## src/rtl/tla_pkg.sv

```systemverilog
// Shared definitions for the TLA capture controller: FSM state encoding and
// the width of the {overflow, sample} word written to the capture RAM.
package tla_pkg;

  typedef enum logic [2:0] {
    ST_IDLE = 3'd0,
    ST_REQ  = 3'd1,
    ST_CAPT = 3'd2,
    ST_CMPT = 3'd3,
    ST_REL  = 3'd4
  } cap_state_e;

  localparam int unsigned ADC_W_DEF      = 14;
  localparam int unsigned CAP_WORD_W_DEF = ADC_W_DEF + 1;

  // The RAM word carries the overflow flag above the sample bits.
  function automatic int unsigned cap_word_w(input int unsigned adc_w);
    return adc_w + 1;
  endfunction

endpackage

```

## src/rtl/tla_sat_cnt.sv

```systemverilog
// Saturating up-counter with synchronous clear; holds at all-ones.
module tla_sat_cnt #(
  parameter int unsigned W = 16
) (
  input  logic         clk_i,
  input  logic         rst_i,
  input  logic         clr_i,
  input  logic         inc_i,
  output logic [W-1:0] cnt_o
);

  logic [W-1:0] cnt_q, cnt_d;

  always_comb begin
    // NOTE: default first so every path assigns cnt_d and no latch is inferred.
    cnt_d = cnt_q;
    if (clr_i) begin
      cnt_d = '0;
    end else if (inc_i && (cnt_q != '1)) begin
      cnt_d = cnt_q + 1'b1;
    end
  end

  always_ff @(posedge clk_i) begin
    if (rst_i) begin
      cnt_q <= '0;
    end else begin
      cnt_q <= cnt_d;
    end
  end

  assign cnt_o = cnt_q;

endmodule

```

## src/rtl/tla_cap_ctrl.sv

```systemverilog
// Capture controller: four-phase trigger handshake with the analog side, then
// len samples {of, data} written to the capture RAM with one clock of latency.
module tla_cap_ctrl
  import tla_pkg::*;
#(
  parameter int unsigned ADC0_0 = 14,
  parameter int unsigned ADC0_2 = 2,
  parameter int unsigned CAP0_0 = 16,
  parameter int unsigned CAP0_1 = 1024
) (
  input  logic                  Gc_clk125,
  input  logic                  Gc_rst,
  input  logic                  Gc_cap_start,
  input  logic                  Gc_cap_abort,
  input  logic [CAP0_0-1:0]     Gc_cap_len,
  input  logic [ADC0_2-1:0]     Gc_phase_sel,
  input  logic                  Gc_adc_of,
  input  logic [ADC0_0-1:0]     Gc_adc_data,
  input  logic                  Gc_capr_rdy,
  output logic                  Gc_cap_trig,
  output logic                  Gc_cap_cmpt,
  output logic [ADC0_2-1:0]     Gc_cap_phase,
  output logic                  Gc_wr_en,
  output logic [CAP0_0-1:0]     Gc_wr_addr,
  output logic [ADC0_0:0]       Gc_wr_data,
  output logic                  Gc_cap_busy,
  output logic                  Gc_cap_done,
  output logic                  Gc_cap_err,
  output logic [CAP0_0-1:0]     Gc_of_cnt
);

  localparam int unsigned WORD_W = cap_word_w(ADC0_0);
  localparam int unsigned TMO_W  = (CAP0_1 > 2) ? $clog2(CAP0_1) : 1;
  localparam logic [TMO_W-1:0] TMO_LAST = TMO_W'(CAP0_1 - 1);

  cap_state_e          state_q;
  logic                trig_q, cmpt_q, done_q, err_q, wr_en_q;
  logic [CAP0_0-1:0]   wr_addr_q, len_q, idx_q;
  logic [WORD_W-1:0]   wr_data_q;
  logic [ADC0_2-1:0]   phase_q;
  logic [TMO_W-1:0]    tmo_q;

  logic abort_act, start_ok, of_inc;

  // Abort only matters once a capture is in flight, and it outranks a start.
  assign abort_act = Gc_cap_abort && (state_q != ST_IDLE);
  assign start_ok  = Gc_cap_start && !Gc_cap_abort && !Gc_capr_rdy && (state_q == ST_IDLE);
  assign of_inc    = (state_q == ST_CAPT) && !abort_act && Gc_adc_of;

  always_ff @(posedge Gc_clk125) begin
    if (Gc_rst) begin
      state_q   <= ST_IDLE;
      trig_q    <= 1'b0;
      cmpt_q    <= 1'b0;
      done_q    <= 1'b0;
      err_q     <= 1'b0;
      wr_en_q   <= 1'b0;
      wr_addr_q <= '0;
      wr_data_q <= '0;
      len_q     <= '0;
      idx_q     <= '0;
      phase_q   <= '0;
      tmo_q     <= '0;
    end else begin
      // NOTE: non-blocking assignments so every register updates from pre-edge values.
      done_q  <= 1'b0;
      err_q   <= 1'b0;
      wr_en_q <= 1'b0;
      if (abort_act) begin
        trig_q  <= 1'b0;
        cmpt_q  <= 1'b0;
        state_q <= ST_REL;
      end else begin
        unique case (state_q)
          ST_IDLE: begin
            if (start_ok) begin
              len_q     <= Gc_cap_len;
              phase_q   <= Gc_phase_sel;
              wr_addr_q <= '0;
              idx_q     <= '0;
              tmo_q     <= '0;
              trig_q    <= 1'b1;
              state_q   <= ST_REQ;
            end
          end
          ST_REQ: begin
            // rdy is tested before the timeout so it wins a same-cycle tie.
            if (Gc_capr_rdy) begin
              if (len_q == '0) begin
                trig_q  <= 1'b0;
                cmpt_q  <= 1'b1;
                state_q <= ST_CMPT;
              end else begin
                state_q <= ST_CAPT;
              end
            end else if (tmo_q == TMO_LAST) begin
              trig_q  <= 1'b0;
              err_q   <= 1'b1;
              state_q <= ST_REL;
            end else begin
              tmo_q <= tmo_q + 1'b1;
            end
          end
          ST_CAPT: begin
            wr_en_q   <= 1'b1;
            wr_addr_q <= idx_q;
            wr_data_q <= {Gc_adc_of, Gc_adc_data};
            idx_q     <= idx_q + 1'b1;
            if (idx_q == (len_q - 1'b1)) begin
              trig_q  <= 1'b0;
              cmpt_q  <= 1'b1;
              state_q <= ST_CMPT;
            end
          end
          ST_CMPT: begin
            if (!Gc_capr_rdy) begin
              cmpt_q  <= 1'b0;
              done_q  <= 1'b1;
              state_q <= ST_IDLE;
            end
          end
          ST_REL: begin
            if (!Gc_capr_rdy) begin
              state_q <= ST_IDLE;
            end
          end
          default: state_q <= ST_IDLE;
        endcase
      end
    end
  end

  tla_sat_cnt #(.W(CAP0_0)) u_of_cnt (
    .clk_i (Gc_clk125),
    .rst_i (Gc_rst),
    .clr_i (start_ok),
    .inc_i (of_inc),
    .cnt_o (Gc_of_cnt)
  );

  assign Gc_cap_trig  = trig_q;
  assign Gc_cap_cmpt  = cmpt_q;
  assign Gc_cap_phase = phase_q;
  assign Gc_wr_en     = wr_en_q && !abort_act;
  assign Gc_wr_addr   = wr_addr_q;
  assign Gc_wr_data   = wr_data_q;
  assign Gc_cap_busy  = (state_q != ST_IDLE);
  assign Gc_cap_done  = done_q;
  assign Gc_cap_err   = err_q;

endmodule

```

## config.mk

```make
export PLATFORM = ihp-sg13g2
export DESIGN_NAME = tla_cap_ctrl
export DESIGN_NICKNAME = d
export VERILOG_FILES = /design/src/rtl/tla_pkg.sv /design/src/rtl/tla_sat_cnt.sv /design/src/rtl/tla_cap_ctrl.sv
export SDC_FILE = /design/constraint.sdc
export NUM_CORES = 1
export LEC_CHECK = 0
export BUFFER_PORTS_ARGS = -buffer_cell sg13g2_buf_4
export CAP_MARGIN = 10
export CORE_MARGIN = 35
export CORE_UTILIZATION = 58
export CTS_BUF_LIST = sg13g2_buf_8
export DETAILED_ROUTE_END_ITERATION = 16
export GPL_TIMING_DRIVEN = 0
export PLACE_DENSITY = 0.83
export SYNTH_ARGS = -nofsm -noshare
export SYNTH_HDL_FRONTEND = slang
export SYNTH_SLANG_ARGS = --single-unit
```

## constraint.sdc

```tcl
create_clock -name Gc_clk125 -period 2.5 [get_ports Gc_clk125]
set_clock_uncertainty 0.15 [all_clocks]
set_input_delay 0.5 -clock Gc_clk125 [delete_from_list [all_inputs] [get_ports Gc_clk125]]
set_output_delay 0.5 -clock Gc_clk125 [all_outputs]
set_load 0.03 [all_outputs]
```

Word-level counts from Yosys, hierarchy flattened. Index checks and enable logic that the tools add are counted.

Register bits: 99. Input bits: 38.

Add/subtract/negate cells: 4. Equality and inequality tests: 21. Mux-type cells: 29. Bitwise gates (word level): 3. Reductions and logical operators: 31.

Operators with widths (number): one-hot mux 16 bit (2 select lines) (2); adder 16 x 1 -> 16 bit, second input constant (2); two-way mux 10 bit (3); one-hot mux 10 bit (2 select lines) (1); two-way mux 3 bit (6); equality test 16 bit (1); logical NOT 16 bit (1); two-way mux 16 bit (1); inequality test 16 bit, second input constant (1); subtractor 16 x 1 -> 16 bit, second input constant (1); AND reduction 5 bit (3); inequality test 2 bit, second input constant (7); two-way mux 1 bit (13); one-hot mux 3 bit (4 select lines) (1); adder 10 x 1 -> 10 bit, second input constant (1); equality test 10 bit, second input constant (1); inequality test 3 bit, second input constant (3); nonzero test 3 bit (3); logical AND 1 bit (8); AND reduction 4 bit (2); equality test 3 x 2 -> 1 bit, second input constant (2); inequality test 3 x 2 -> 1 bit, second input constant (2); one-hot mux 1 bit (3 select lines) (2); AND reduction 3 bit (2); other kinds (12) (19).

Logic depth before layout (Yosys ltp). Gate-level depths: netlist (run 1).

Word-level depth: 7. Mapped depth: 10. Gate-level depth less buffers: 7.

Cells and area by module. Synthesis (run 1) repeated with hierarchy kept, for this count alone.

Cell total of the unflattened synthesis: 611. Area, all modules: 9771.8 um^2.

Modules (own cells, without submodules): tla_cap_ctrl (instances 1, cells each 518, area an instance 8238.6 um^2); tla_sat_cnt (instances 1, cells each 93, area an instance 1533.2 um^2).

Worst setup path before layout (run 1). Ideal clock, no wire load.

Path kind: input to register. From: input port Gc_cap_abort. To: register idx_q[15]. Arrival time: 1.627 ns. Slack: 0.607 ns. Cell stages on the path: 10. Cell sequence: buf_2 nor3_1 o21ai_1 buf_4 nor4_2 and4_1 buf_1 nand4_1 nor3_1 a21o_1.

Cells in the longest elaborated chain, start to end: 6. Elaborated cells on any way between the ends: 8. Classes of those cells: eq/ne: 1; bitwise: 1; reduce/logical: 6.

RTL lines: start, declared (RTL line tla_cap_ctrl.sv:14) `input logic Gc_cap_abort,`; logical NOT 1 bit (RTL line tla_cap_ctrl.sv:47) `assign start_ok = Gc_cap_start && !Gc_cap_abort && !Gc_capr_rdy && (state_q == ST_IDLE);`; logical AND 1 bit (3 in a row) (RTL line tla_cap_ctrl.sv:47); inequality test 2 bit (no line); AND reduction 3 bit (no line) (*); end signal, assigned (RTL line tla_cap_ctrl.sv:108) `idx_q <= idx_q + 1'b1;`; end, declared (RTL line tla_cap_ctrl.sv:38) `logic [CAP0_0-1:0] wr_addr_q, len_q, idx_q;`.

Every way passes the cells marked *; elsewhere a longest branch is shown, timed or not. A chain may end at the register's enable or synchronous reset.

Worst setup path after layout (run 1).
From: register state_q[0]. To: register wr_addr_q[9] (netlist: Gc_wr_addr[9]).

Cells in the longest elaborated chain, start to end: 4. Elaborated cells on any way between the ends: 10. Classes of those cells: eq/ne: 2; mux: 1; bitwise: 1; reduce/logical: 6.

RTL lines: start, declared (RTL line tla_cap_ctrl.sv:36) `cap_state_e state_q;`; start signal, assigned (RTL line tla_cap_ctrl.sv:52) `state_q <= ST_IDLE;`; start signal, assigned (RTL line tla_cap_ctrl.sv:72) `state_q <= ST_REL;`; start signal, assigned (RTL line tla_cap_ctrl.sv:83) `state_q <= ST_REQ;`; logical NOT 3 bit / nonzero test 3 bit (equally long branches) (RTL line tla_cap_ctrl.sv:47, tla_cap_ctrl.sv:74, tla_cap_ctrl.sv:46); logical AND 1 bit (on tied branches) (RTL line tla_cap_ctrl.sv:47, tla_cap_ctrl.sv:46); inequality test 2 bit (no line) / NOT 1 bit (equally long branches); AND reduction 3 bit (no line); end signal, assigned (RTL line tla_cap_ctrl.sv:106) `wr_addr_q <= idx_q;`; end, declared (RTL line tla_cap_ctrl.sv:38).

Parallel ways exist; a longest one is shown, timed or not.

==> results of run 1 <==
-- cell families (layout without fill, tap and decap cells) --
group | count (synthesis) | count (layout)
DFF | 99 | 99
and+or+nand+nor | 270 | 270
xor gates and xnor gates | 40 | 40
AOI/OAI and AO/OA | 104 | 104
muxes | 7 | 7
buffers and inverters | 70 | 216
other | 1 | 99
-- power by group through the flow --
stage / Combinational [W] / Sequential, W / Clock (W)
floorplan: 0.000210 / 0.00222 / 0
global placement: 0.000308 / 0.00221 / 0
detailed placement: 0.000332 / 0.00221 / 0
CTS: 0.000335 / 0.00219 / 0.000930
global route: 0.000373 / 0.00219 / 0.000980
finish: 0.000340 / 0.00219 / 0.000911
-- how the worst min path moves through the flow --
stage	to	slack, ns	depth (start not counted)
after floorplan	tmo_q[4]	0.12	2
after global placement	tmo_q[4]	0.13	2
after detailed placement	Gc_wr_data[0]	0.15	2
after CTS	Gc_wr_data[0]	0.16	2
after global routing	tmo_q[4]	0.17	2
final	tmo_q[4]	0.15	2
-- synthesized netlist by cell type (all sizes together) --
cell type | count | area share [%]
xor2 | 19 | 2.9
nor4 | 9 | 1.4
or2 | 6 | 0.57
nand2 | 92 | 7.0
tiehi | 1 | 0.076
inv | 29 | 1.7
buf | 41 | 4.6
mux2 | 7 | 1.3
a221oi | 4 | 0.61
nand2b | 10 | 0.95
and4 | 6 | 0.91
a21oi | 59 | 5.7
nand3 | 19 | 1.8
a21o | 7 | 0.93
nor2b | 14 | 1.4
and3 | 9 | 1.2
a22oi | 17 | 1.9
and2 | 11 | 1.0
nor3 | 15 | 1.6
o21ai | 17 | 1.6
nand3b | 4 | 0.53
xnor2 | 21 | 3.2
dfrbpq | 99 | 51
nor2 | 58 | 4.4
or3 | 3 | 0.42
nand4 | 12 | 1.4
or4 | 2 | 0.32
-- critical path, delay by kind of cell (launching register included) --
family	cells	cell delay [ns]
AO/OA/AOI/OAI	1	0.12
buffers and inverters	8	0.98
flip-flops	1	0.17
AND/OR/NAND/NOR	4	0.69
-- sequential cells by signal, summed over array words and instances, names as in the netlist --
register and count:
Gc_wr_addr 16, idx_q 16, len_q 16, u_of_cnt.cnt_o 16, Gc_wr_data 15, tmo_q 10
state_q 3, Gc_cap_phase 2, Gc_cap_cmpt 1, Gc_cap_done 1, Gc_cap_err 1, Gc_cap_trig 1
wr_en_q 1
-- final cells by class --
| cell class | count | area [um^2] |
|---|---|---|
| fill | 722 | 3740 |
| inverter | 29 | 158 |
| tie | 99 | 719 |
| multi-input combinational | 421 | 4110 |
| clock buffer | 17 | 401 |
| sequential | 99 | 4850 |
| buffer | 41 | 441 |
| timing repair buffer | 116 | 1500 |
| clock inverter | 13 | 70.8 |
-- metrics by stage --
step | cell area, um^2 | power (W) | utilization (%)
3_5_place_dp | 11800 | 0.00255 | 73.7
6_report | 12200 | 0.00344 | 76.6
3_3_place_gp | 11600 | 0.00252 | 72.5
4_1_cts | 12200 | 0.00346 | 76.6
2_1_floorplan | 10300 | 0.00243 | -
5_1_grt | 12200 | 0.00354 | 76.6
-- metal layers --
metal	vias to the layer above	global-route usage (%)	wire length, um
Metal3	148	9.94	8050
Metal5	-	0	0
Metal2	2043	19.5	12000
Metal4	0	0.0776	725
Metal1	2444	-	-
==> results.json, run 1 <==
{
  "cp.arrival_ns": 2.18,
  "final_cells": 835,
  "worstReg2RegEnd": "Gc_wr_addr[9]",
  "grt_pass1_vias": 4693,
  "core_um2": 16000,
  "slowest_stage": "nor2_1",
  "drt-pass1-iter-count": 4,
  "synth_xor_area_share_pct": 6.07,
  "route.vias.total": 4635,
  "ctsResizeCount": 0,
  "peakVddDrop_mv": 3.78,
  "end_kind": "flop",
  "die_width_um": 198,
  "grtUsageTotal_pct": 7.11,
  "finalMaxSlewViolations": 0,
  "drc": 0,
  "r2r-start": "state_q[0]",
  "drv_fanout": 1,
  "switching_share_pct": 17.7,
  "critPathMaxFanout": 8,
  "worst_slew_pin_slew_ns": 0.389,
  "path_cells": "buf_4, buf_1, inv_1, nand2_1, nor2_1, nand2_1, buf_4, buf_1, nor2_1, buf_2, buf_1, a22oi_1, inv_1",
  "synth_mux_area_share_pct": 1.33,
  "final_nets": 862,
  "worstHoldStart": "tmo_q[4]",
  "synth-compound-area-share_pct": 10.7,
  "failed_checks": "max-fanout violations",
  "place.gp.congestion": 0.502,
  "clockRootBuffer": "buf_8",
  "clock-sinks": 99,
  "status": "complete, but fails checks",
  "ys_seq_area_share_pct": 50.7,
  "final_hold_viol_count": 0,
  "cts_setup_buffers": 0,
  "p_clk_share_pct": 26.5,
  "holdWs_ns": 0.150,
  "start_util_pct": 59.8,
  "yosys_warnings": 1,
  "syn_inst": 591,
  "cts_tree": "done",
  "dieArea_um2": 39400,
  "synth.avg_cell_area_um2": 16.2,
  "synth-simple-area-share_pct": 24.8,
  "p_comb_share_pct": 9.9,
  "ys_seq_elements": 99,
  "drtAntennaViolNets": 0,
  "synth_area_um2": 9560,
  "r2r_slack_ns": 0.27,
  "h-tree-depth": 4,
  "rsz0062_at_grt": "false",
  "via_per_inst": 5.55,
  "dp.cells": 805,
  "r2r.worst_path.cells": 13,
  "die_h_um": 198,
  "path_class": "flop to flop",
  "power_density_nw_per_um2": 281,
  "critical_path.most_common_cell": "buf_1",
  "maxSlewHeadroom_pct": 84.5,
  "grt_max_degree": 17,
  "critPathMaxStageDelay_ns": 0.24,
  "cts.reportedPaths.clkPinSlew_ns": 0.03,
  "antenna_found_initial": 0,
  "clk_path_buf_depth": 2,
  "p_sw_w": 0.000608,
  "final.period_utilization_pct": 89.1,
  "drive_above_1_share_pct": 15.7,
  "max_clock_freq_mhz": 449,
  "synthDistinctLibCells": 37,
  "crit_required_ns": 2.46,
  "grt-ovfl-total": 0,
  "diodes": 0,
  "leakagePower_nw": 305,
  "startpoint": "state_q[0]",
  "routed_wl_mm": 20.8,
  "setup_viol": 0,
  "numPortBuffers": 91,
  "layout_common_cells": "99 x dfrbpq_1, 99 x tiehi, 98 x buf_4",
  "routedWlPerCell_um": 24.9,
  "clock_latency_ns": 0.23,
  "area_delta_synth_final_pct": 28.1,
  "hold_path_class": "flop to flop",
  "endpoint": "Gc_wr_addr[9]",
  "io_pins": 93,
  "fp-row-count": 33,
  "drv_cap": 0,
  "tap_cells": 0,
  "grt_pass1_wl_mm": 32.3,
  "finalSetupTns_ns": 0,
  "internal_power_w": 0.00283,
  "cp-start-kind": "flop",
  "drtIter0Drc": 266,
  "setup_ws_ns": 0.273,
  "p_seq_share_pct": 63.7,
  "cts-hold-fix-buffers": 0,
  "post-place-ws_ns": 0.269,
  "period_minus_slack_ns": 2.23,
  "cts_buffers": 17,
  "synth_comb_area_leader": "simple AND/OR/NAND/NOR gates",
  "hpwl_mm": 17.2
}
Note: power is estimated with default switching activity, not from simulation.
==> run 2: changes to the inputs <==
ABC_AREA = 1   (was not set)
CORE_UTILIZATION = 57   (was 58)
==> run 2 against run 1 <==
Against the previous run:
- the run still ends with max-fanout violations unresolved
- clock-buffer cell count unchanged
- clock power shrank 0.5%
- non-clock buffer count decreased by 6
- sequential power grew 7%
- die area fell by 3.3%
- sequential share of layout area up 1.8 points
- wire length decreased by 5.3%
- global-route usage shrank 0.35 points
- register-to-register slack worse by 0.14 ns
- total power is 20% higher
- critical path type unchanged
- largest cell class unchanged
==> results.json, run 2 <==
{
  "p_clk_share_pct": 21.9,
  "clock_latency_ns": 0.23,
  "layout_common_cells": "99 x tiehi, 98 x dfrbpq_1, 98 x inv_1",
  "cts-hold-fix-buffers": 0,
  "routed_wl_mm": 19.7,
  "max_clock_freq_mhz": 423,
  "cts_buffers": 17,
  "finalMaxSlewViolations": 0,
  "r2r_slack_ns": 0.14,
  "end_kind": "flop",
  "path_cells": "buf_4, nor2_2, inv_2, nor2_2, nand2_2, nand2_2, nand3_1, nor4_2, nand2_2, nor4_2, nand2_2, nor2_2, nand2_2, nor2_2, nand2_2, nor2_2, xnor2_1, nor2_1",
  "diodes": 0,
  "grtUsagemetal2_pct": 16.7,
  "synth_area_um2": 8910,
  "synth.area.top_cells": "dfrbpq_1 54%, o21ai_1 6.0%, nand2_1 5.7%, a21oi_1 5.7%, nor2_1 5.5%",
  "grt_pass1_wl_mm": 29.8,
  "io_pins": 93,
  "internal_power_w": 0.00314,
  "use_metal4_pct": 0.258,
  "slowest_stage": "nor4_2",
  "critPathMaxFanout": 6,
  "final_nets": 881,
  "cts.reportedPaths.clkPinSlew_ns": 0.03,
  "dp.cells": 804,
  "synth_area_leader_cell": "dfrbpq_1",
  "drive_above_1_share_pct": 16.0,
  "synth_flop_cell": "dfrbpq_1",
  "yosys_warnings": 1,
  "setup_viol": 0,
  "core_um2": 15100,
  "final.period_utilization_pct": 94.5,
  "routedWlPerCell_um": 23.0,
  "path_class": "flop to flop",
  "p_comb_share_pct": 21.4,
  "drv_cap": 0,
  "drc": 0,
  "maxSlewHeadroom_pct": 89.5,
  "cp-start-kind": "flop",
  "p_sw_w": 0.000986,
  "grtUsageTotal_pct": 6.76,
  "worst_slew_pin_slew_ns": 0.264,
  "final_util_pct": 77.7,
  "netlist.area_leader.share_pct": 54.4,
  "drt-pass1-iter-count": 4,
  "antenna_found_initial": 0,
  "grt-ovfl-total": 0,
  "synth_common_cells": "99 x dfrbpq_1, 85 x inv_1, 70 x nand2_1, 67 x nor2_1, 59 x o21ai_1",
  "top_usage_layer": "Metal2",
  "grt_pass1_vias": 4443,
  "drtAntennaViolNets": 0,
  "ys_seq_area_share_pct": 54.4,
  "switching_share_pct": 23.9,
  "power_density_nw_per_um2": 352,
  "crit_required_ns": 2.45,
  "p_seq_share_pct": 56.7,
  "yosysMostFrequentCell": "dfrbpq_1",
  "cts_tree": "done",
  "place_area_um2": 11100,
  "h-tree-depth": 4,
  "final_hold_viol_count": 0,
  "drv_fanout": 1,
  "place.gp.congestion": 0.558,
  "hold_path_class": "flop to flop",
  "synthDistinctLibCells": 26,
  "status": "complete, but fails checks",
  "syn_inst": 596,
  "area_delta_synth_final_pct": 31.6,
  "numPortBuffers": 90,
  "die_h_um": 195,
  "final_cells": 854,
  "grt_max_degree": 17,
  "stdcell_area_um2": 11700,
  "critical_path.most_common_cell": "nand2_2",
  "clock-sinks": 99,
  "synth.avg_cell_area_um2": 15.0,
  "die_width_um": 195,
  "start_util_pct": 59.1,
  "dieArea_um2": 38000,
  "leakagePower_nw": 281,
  "holdWs_ns": 0.135,
  "fillers": 664,
  "clockRootBuffer": "buf_8",
  "clk_path_buf_depth": 2,
  "route.vias.total": 4553,
  "drtIter0Drc": 263,
  "via_per_inst": 5.33,
  "failed_checks": "max-fanout violations",
  "critPathMaxStageDelay_ns": 0.23,
  "use_metal3_pct": 10.8,
  "ys_seq_elements": 99,
  "cp.arrival_ns": 2.31,
  "period_minus_slack_ns": 2.36,
  "layout_commonest_cell": "tiehi",
  "fin_total_pwr_w": 0.00413,
  "fp-row-count": 32,
  "tap_cells": 0,
  "hpwl_mm": 15.9,
  "peakVddDrop_mv": 15.9
}
-- run 2: cell count changes after synthesis, sizes merged, moves of 11 or more --
cell   previous run  this run
a22oi            17         4
buf              41        21
inv              29        87
nand2            92        76
nand3            19        34
nand4            12         1
nor2             58        76
nor3             15        42
o21ai            17        59
xor2             19         2
-- run 2: cell families after synthesis --
logic type / after synthesis / synth area share, %
XOR/XNOR: 14 / 2.28
flip-flops: 99 / 54.4
AO/OA/AOI/OAI: 120 / 12.3
buffers and inverters: 108 / 7.16
other: 1 / 0.0814
AND/OR/NAND/NOR: 254 / 23.7
-- run 2: what timing repair did --
item | 4_1_cts | 5_1_grt
setup buffers | 0 | 20
resized for setup | 0 | 9
hold endpoints to repair | 0 | 0
setup endpoints to repair | 0 | 24
-- run 2: power groups by stage --
| stage | registers [W] | clock network, W | logic (W) |
|---|---|---|---|
| 2_1_floorplan | 0.00239 | 0 | 0.000526 |
| 5_1_grt | 0.00235 | 0.000979 | 0.000983 |
| 3_3_place_gp | 0.00236 | 0 | 0.000777 |
| 3_5_place_dp | 0.00236 | 0 | 0.000825 |
| 6_report | 0.00234 | 0.000906 | 0.000881 |
| 4_1_cts | 0.00234 | 0.000924 | 0.000831 |
-- run 2: per-stage QoR --
step | setup slack [ns] | setup TNS [ns]
3_3_place_gp | -0.0533 | -0.0629
3_5_place_dp | -0.153 | -0.266
2_1_floorplan | 0.249 | 0
4_1_cts | 0.0230 | 0
5_1_grt | -0.0493 | -0.154
6_report | 0.137 | 0
-- run 2: final cells by class --
class	instances	area [um^2]	share of cell area, %
multi-input cells	388	3450	29.4
clock inverters	13	70.8	0.603
plain buffers	21	161	1.38
inverters	87	477	4.07
flip-flops and latches	99	4850	41.4
clock buffers	17	401	3.42
tie cells	99	719	6.13
repair buffers	130	1600	13.6
-- run 2: critical path, delay by kind of cell, from the launching register on --
kind	cells	cell delay [ns]
xor+xnor	1	0.08
flops	1	0.17
buf+inv	2	0.16
simple gates	15	1.68
-- run 2: worst paths after layout --
| kind | endpoint | from | depth (start not counted) |
|---|---|---|---|
| worst max register to register | idx_q[15] | state_q[2] | 18 |
| worst min register to register | Gc_cap_cmpt | Gc_cap_cmpt | 2 |
| worst max-delay path | idx_q[15] | state_q[2] | 18 |
| worst min-delay path | Gc_cap_cmpt | Gc_cap_cmpt | 2 |
-- run 2: per-layer routing --
metal   vias to the layer above  wire (um)
Metal5                        -         43
Metal4                        6        839
Metal3                      119       8670
Metal2                     2015      10100
Metal1                     2413          -
==> run 3: changes to the inputs <==
--- a/config.mk
+++ b/config.mk
@@ -14,5 +14,6 @@
 export DETAILED_ROUTE_END_ITERATION = 16
 export GPL_TIMING_DRIVEN = 0
-export PLACE_DENSITY = 0.83
+export PLACE_DENSITY = 0.92
+export SLEW_MARGIN = 5
 export SYNTH_ARGS = -nofsm -noshare
 export SYNTH_HDL_FRONTEND = slang
--- a/constraint.sdc
+++ b/constraint.sdc
@@ -3,3 +3,3 @@
 set_input_delay 0.5 -clock Gc_clk125 [delete_from_list [all_inputs] [get_ports Gc_clk125]]
 set_output_delay 0.5 -clock Gc_clk125 [all_outputs]
-set_load 0.03 [all_outputs]
+set_load 0.02 [all_outputs]
==> run 3 against run 2 <==
Against the previous run:
- critical endpoint unchanged
- sequential power barely moved
- global-route usage is 0.13 points higher
- first-iteration DRC count shrank 22%
- non-clock buffer count is 4 lower
- clock-buffer cell count did not move
- the run still ends with max-fanout violations unresolved
- total power fell by 0.68%
- critical path depth is the same
==> results.json, run 3 (synthesized netlist as in run 2, its figures left out) <==
{
  "maxSlewHeadroom_pct": 81.7,
  "core_um2": 15100,
  "routedWlPerCell_um": 23.6,
  "drt-pass1-iter-count": 4,
  "finalMaxSlewViolations": 0,
  "place.gp.congestion": 0.563,
  "drv_fanout": 1,
  "drv_cap": 0,
  "antenna_found_initial": 0,
  "cts_tree": "done",
  "cp_top_family": "simple AND/OR/NAND/NOR gates",
  "drtAntennaViolNets": 0,
  "worst_slew_pin_slew_ns": 0.459,
  "clock-sinks": 99,
  "final_nets": 877,
  "status": "complete, but fails checks",
  "cp.arrival_ns": 2.37,
  "routed_wl_mm": 20.1,
  "path_cells": "buf_4, nor2_2, inv_2, nor2_2, nand2_2, nand2_2, nand3_1, nor4_2, nand2_2, nor4_2, nand2_2, nor2_2, nand2_2, nor2_2, nand2_2, nor2_2, xnor2_1, nor2_1",
  "clockRootBuffer": "buf_8",
  "final_hold_viol_count": 0,
  "cp-start-kind": "flop",
  "hpwl_mm": 16.0,
  "dp.cells": 804,
  "fin_total_pwr_w": 0.00410,
  "grtUsageTotal_pct": 6.89,
  "leakagePower_nw": 295,
  "io_pins": 93,
  "post-place-ws_ns": -0.153,
  "grt_max_degree": 17,
  "h-tree-depth": 4,
  "max_clock_freq_mhz": 413,
  "cts-hold-fix-buffers": 0,
  "area_delta_synth_final_pct": 31.1,
  "route.vias.total": 4688,
  "cp_num_buf_inv": 2,
  "fillers": 615,
  "start_util_pct": 59.1,
  "cts_buffers": 17,
  "final_util_pct": 77.4,
  "dieArea_um2": 38000,
  "critPathMaxStageDelay_ns": 0.25,
  "critPathMaxFanout": 6,
  "clock_latency_ns": 0.23,
  "via_per_inst": 5.52,
  "fp-row-count": 32,
  "tap_cells": 0,
  "drc": 0,
  "drive_above_1_share_pct": 15.6,
  "final_cells": 850,
  "layout_common_cells": "99 x dfrbpq_1, 99 x tiehi, 98 x inv_1",
  "period_minus_slack_ns": 2.42,
  "cts.reportedPaths.clkPinSlew_ns": 0.03,
  "hold_path_class": "flop to flop",
  "grt_pass1_wl_mm": 30.8,
  "peakVddDrop_mv": 6.91,
  "numPortBuffers": 90,
  "slowest_stage": "nor4_2",
  "rsz0062_at_grt": "true",
  "grt-ovfl-total": 0,
  "drtIter0Drc": 206,
  "critical_path.most_common_cell": "nand2_2",
  "power_density_nw_per_um2": 351,
  "setup_ws_ns": 0.0807,
  "diodes": 0,
  "grt_pass1_vias": 4607,
  "end_kind": "flop",
  "die_h_um": 195,
  "crit_required_ns": 2.45,
  "setup_viol": 0,
  "failed_checks": "max-fanout violations",
  "final.period_utilization_pct": 96.8,
  "path_class": "flop to flop",
  "die_width_um": 195,
  "clk_path_buf_depth": 2
}
[run 3: cell count changes in the layout (fill, tap and decap cells not counted)]
cell      delta
buf_1        -4
nand2_1      +2
nand2_2      -2
dfrbpq_1     +1
dfrbpq_2     -1
nor2_1       +1
nor2_2       -1
nor2b_1      -1
nor2b_2      +1
nor3_1       +1
nor3_2       -1
[run 3: power by group]
group	switching (W)	internal, W
combinational	0.000520	0.000324
clock	0.000401	0.000511
sequential	0.0000498	0.00229
[run 3: worst paths after layout]
| path | startpoint | endpoint | slack, ns | cells after the start |
|---|---|---|---|---|
| setup reg to reg | state_q[2] | idx_q[15] | 0.08 | 18 |
| hold reg to reg | tmo_q[5] | tmo_q[5] | 0.13 | 2 |
| setup / recovery | state_q[2] | idx_q[15] | 0.08 | 18 |
| hold / removal | tmo_q[5] | tmo_q[5] | 0.13 | 2 |
[run 3: cell type report]
type                    instances  area [um^2]  share of cell area, %
repair buffers                126         1570                   13.4
flip-flops and latches         99         4850                   41.5
plain buffers                  21          161                   1.38
clock buffers                  17          401                   3.43
tie cells                      99          719                   6.15
inverters                      87          477                   4.08
clock inverters                13         70.8                  0.606
multi-input cells             388         3440                   29.4
[run 3: timing repair]
item,CTS,global route
resized for setup,0,5
setup endpoints to repair,0,18
setup buffers,0,16
[run 3: layer usage]
metal,up-vias,global-route usage [%],wire [um]
Metal2,2131,17.1,10500
Metal4,2,0.168,804
Metal5,-,0,20
Metal1,2402,-,-
Metal3,153,11.0,8790
[run 3: worst reg2reg max path, stage by stage, from the launching register on]
cell and delay (ns):
dfrbpq_1 0.18, buf_4 0.10, nor2_2 0.10, inv_2 0.06, nor2_2 0.10, nand2_2 0.10, nand2_2 0.05, nand3_1 0.20
nor4_2 0.25, nand2_2 0.12, nor4_2 0.25, nand2_2 0.10, nor2_2 0.10, nand2_2 0.08, nor2_2 0.09, nand2_2 0.07
nor2_2 0.07, xnor2_1 0.09, nor2_1 0.04
[run 3: stage by stage]
| stage | TNS, ns | hold WS (ns) | instance area (um^2) |
|---|---|---|---|
| 4_1_cts | 0 | 0.134 | 11500 |
| 3_3_place_gp | -0.0509 | 0.123 | 10900 |
| 3_5_place_dp | -0.291 | 0.125 | 11100 |
| 6_report | 0 | 0.132 | 11700 |
| 2_1_floorplan | 0 | 0.112 | 9630 |
| 5_1_grt | -0.158 | 0.155 | 11700 |
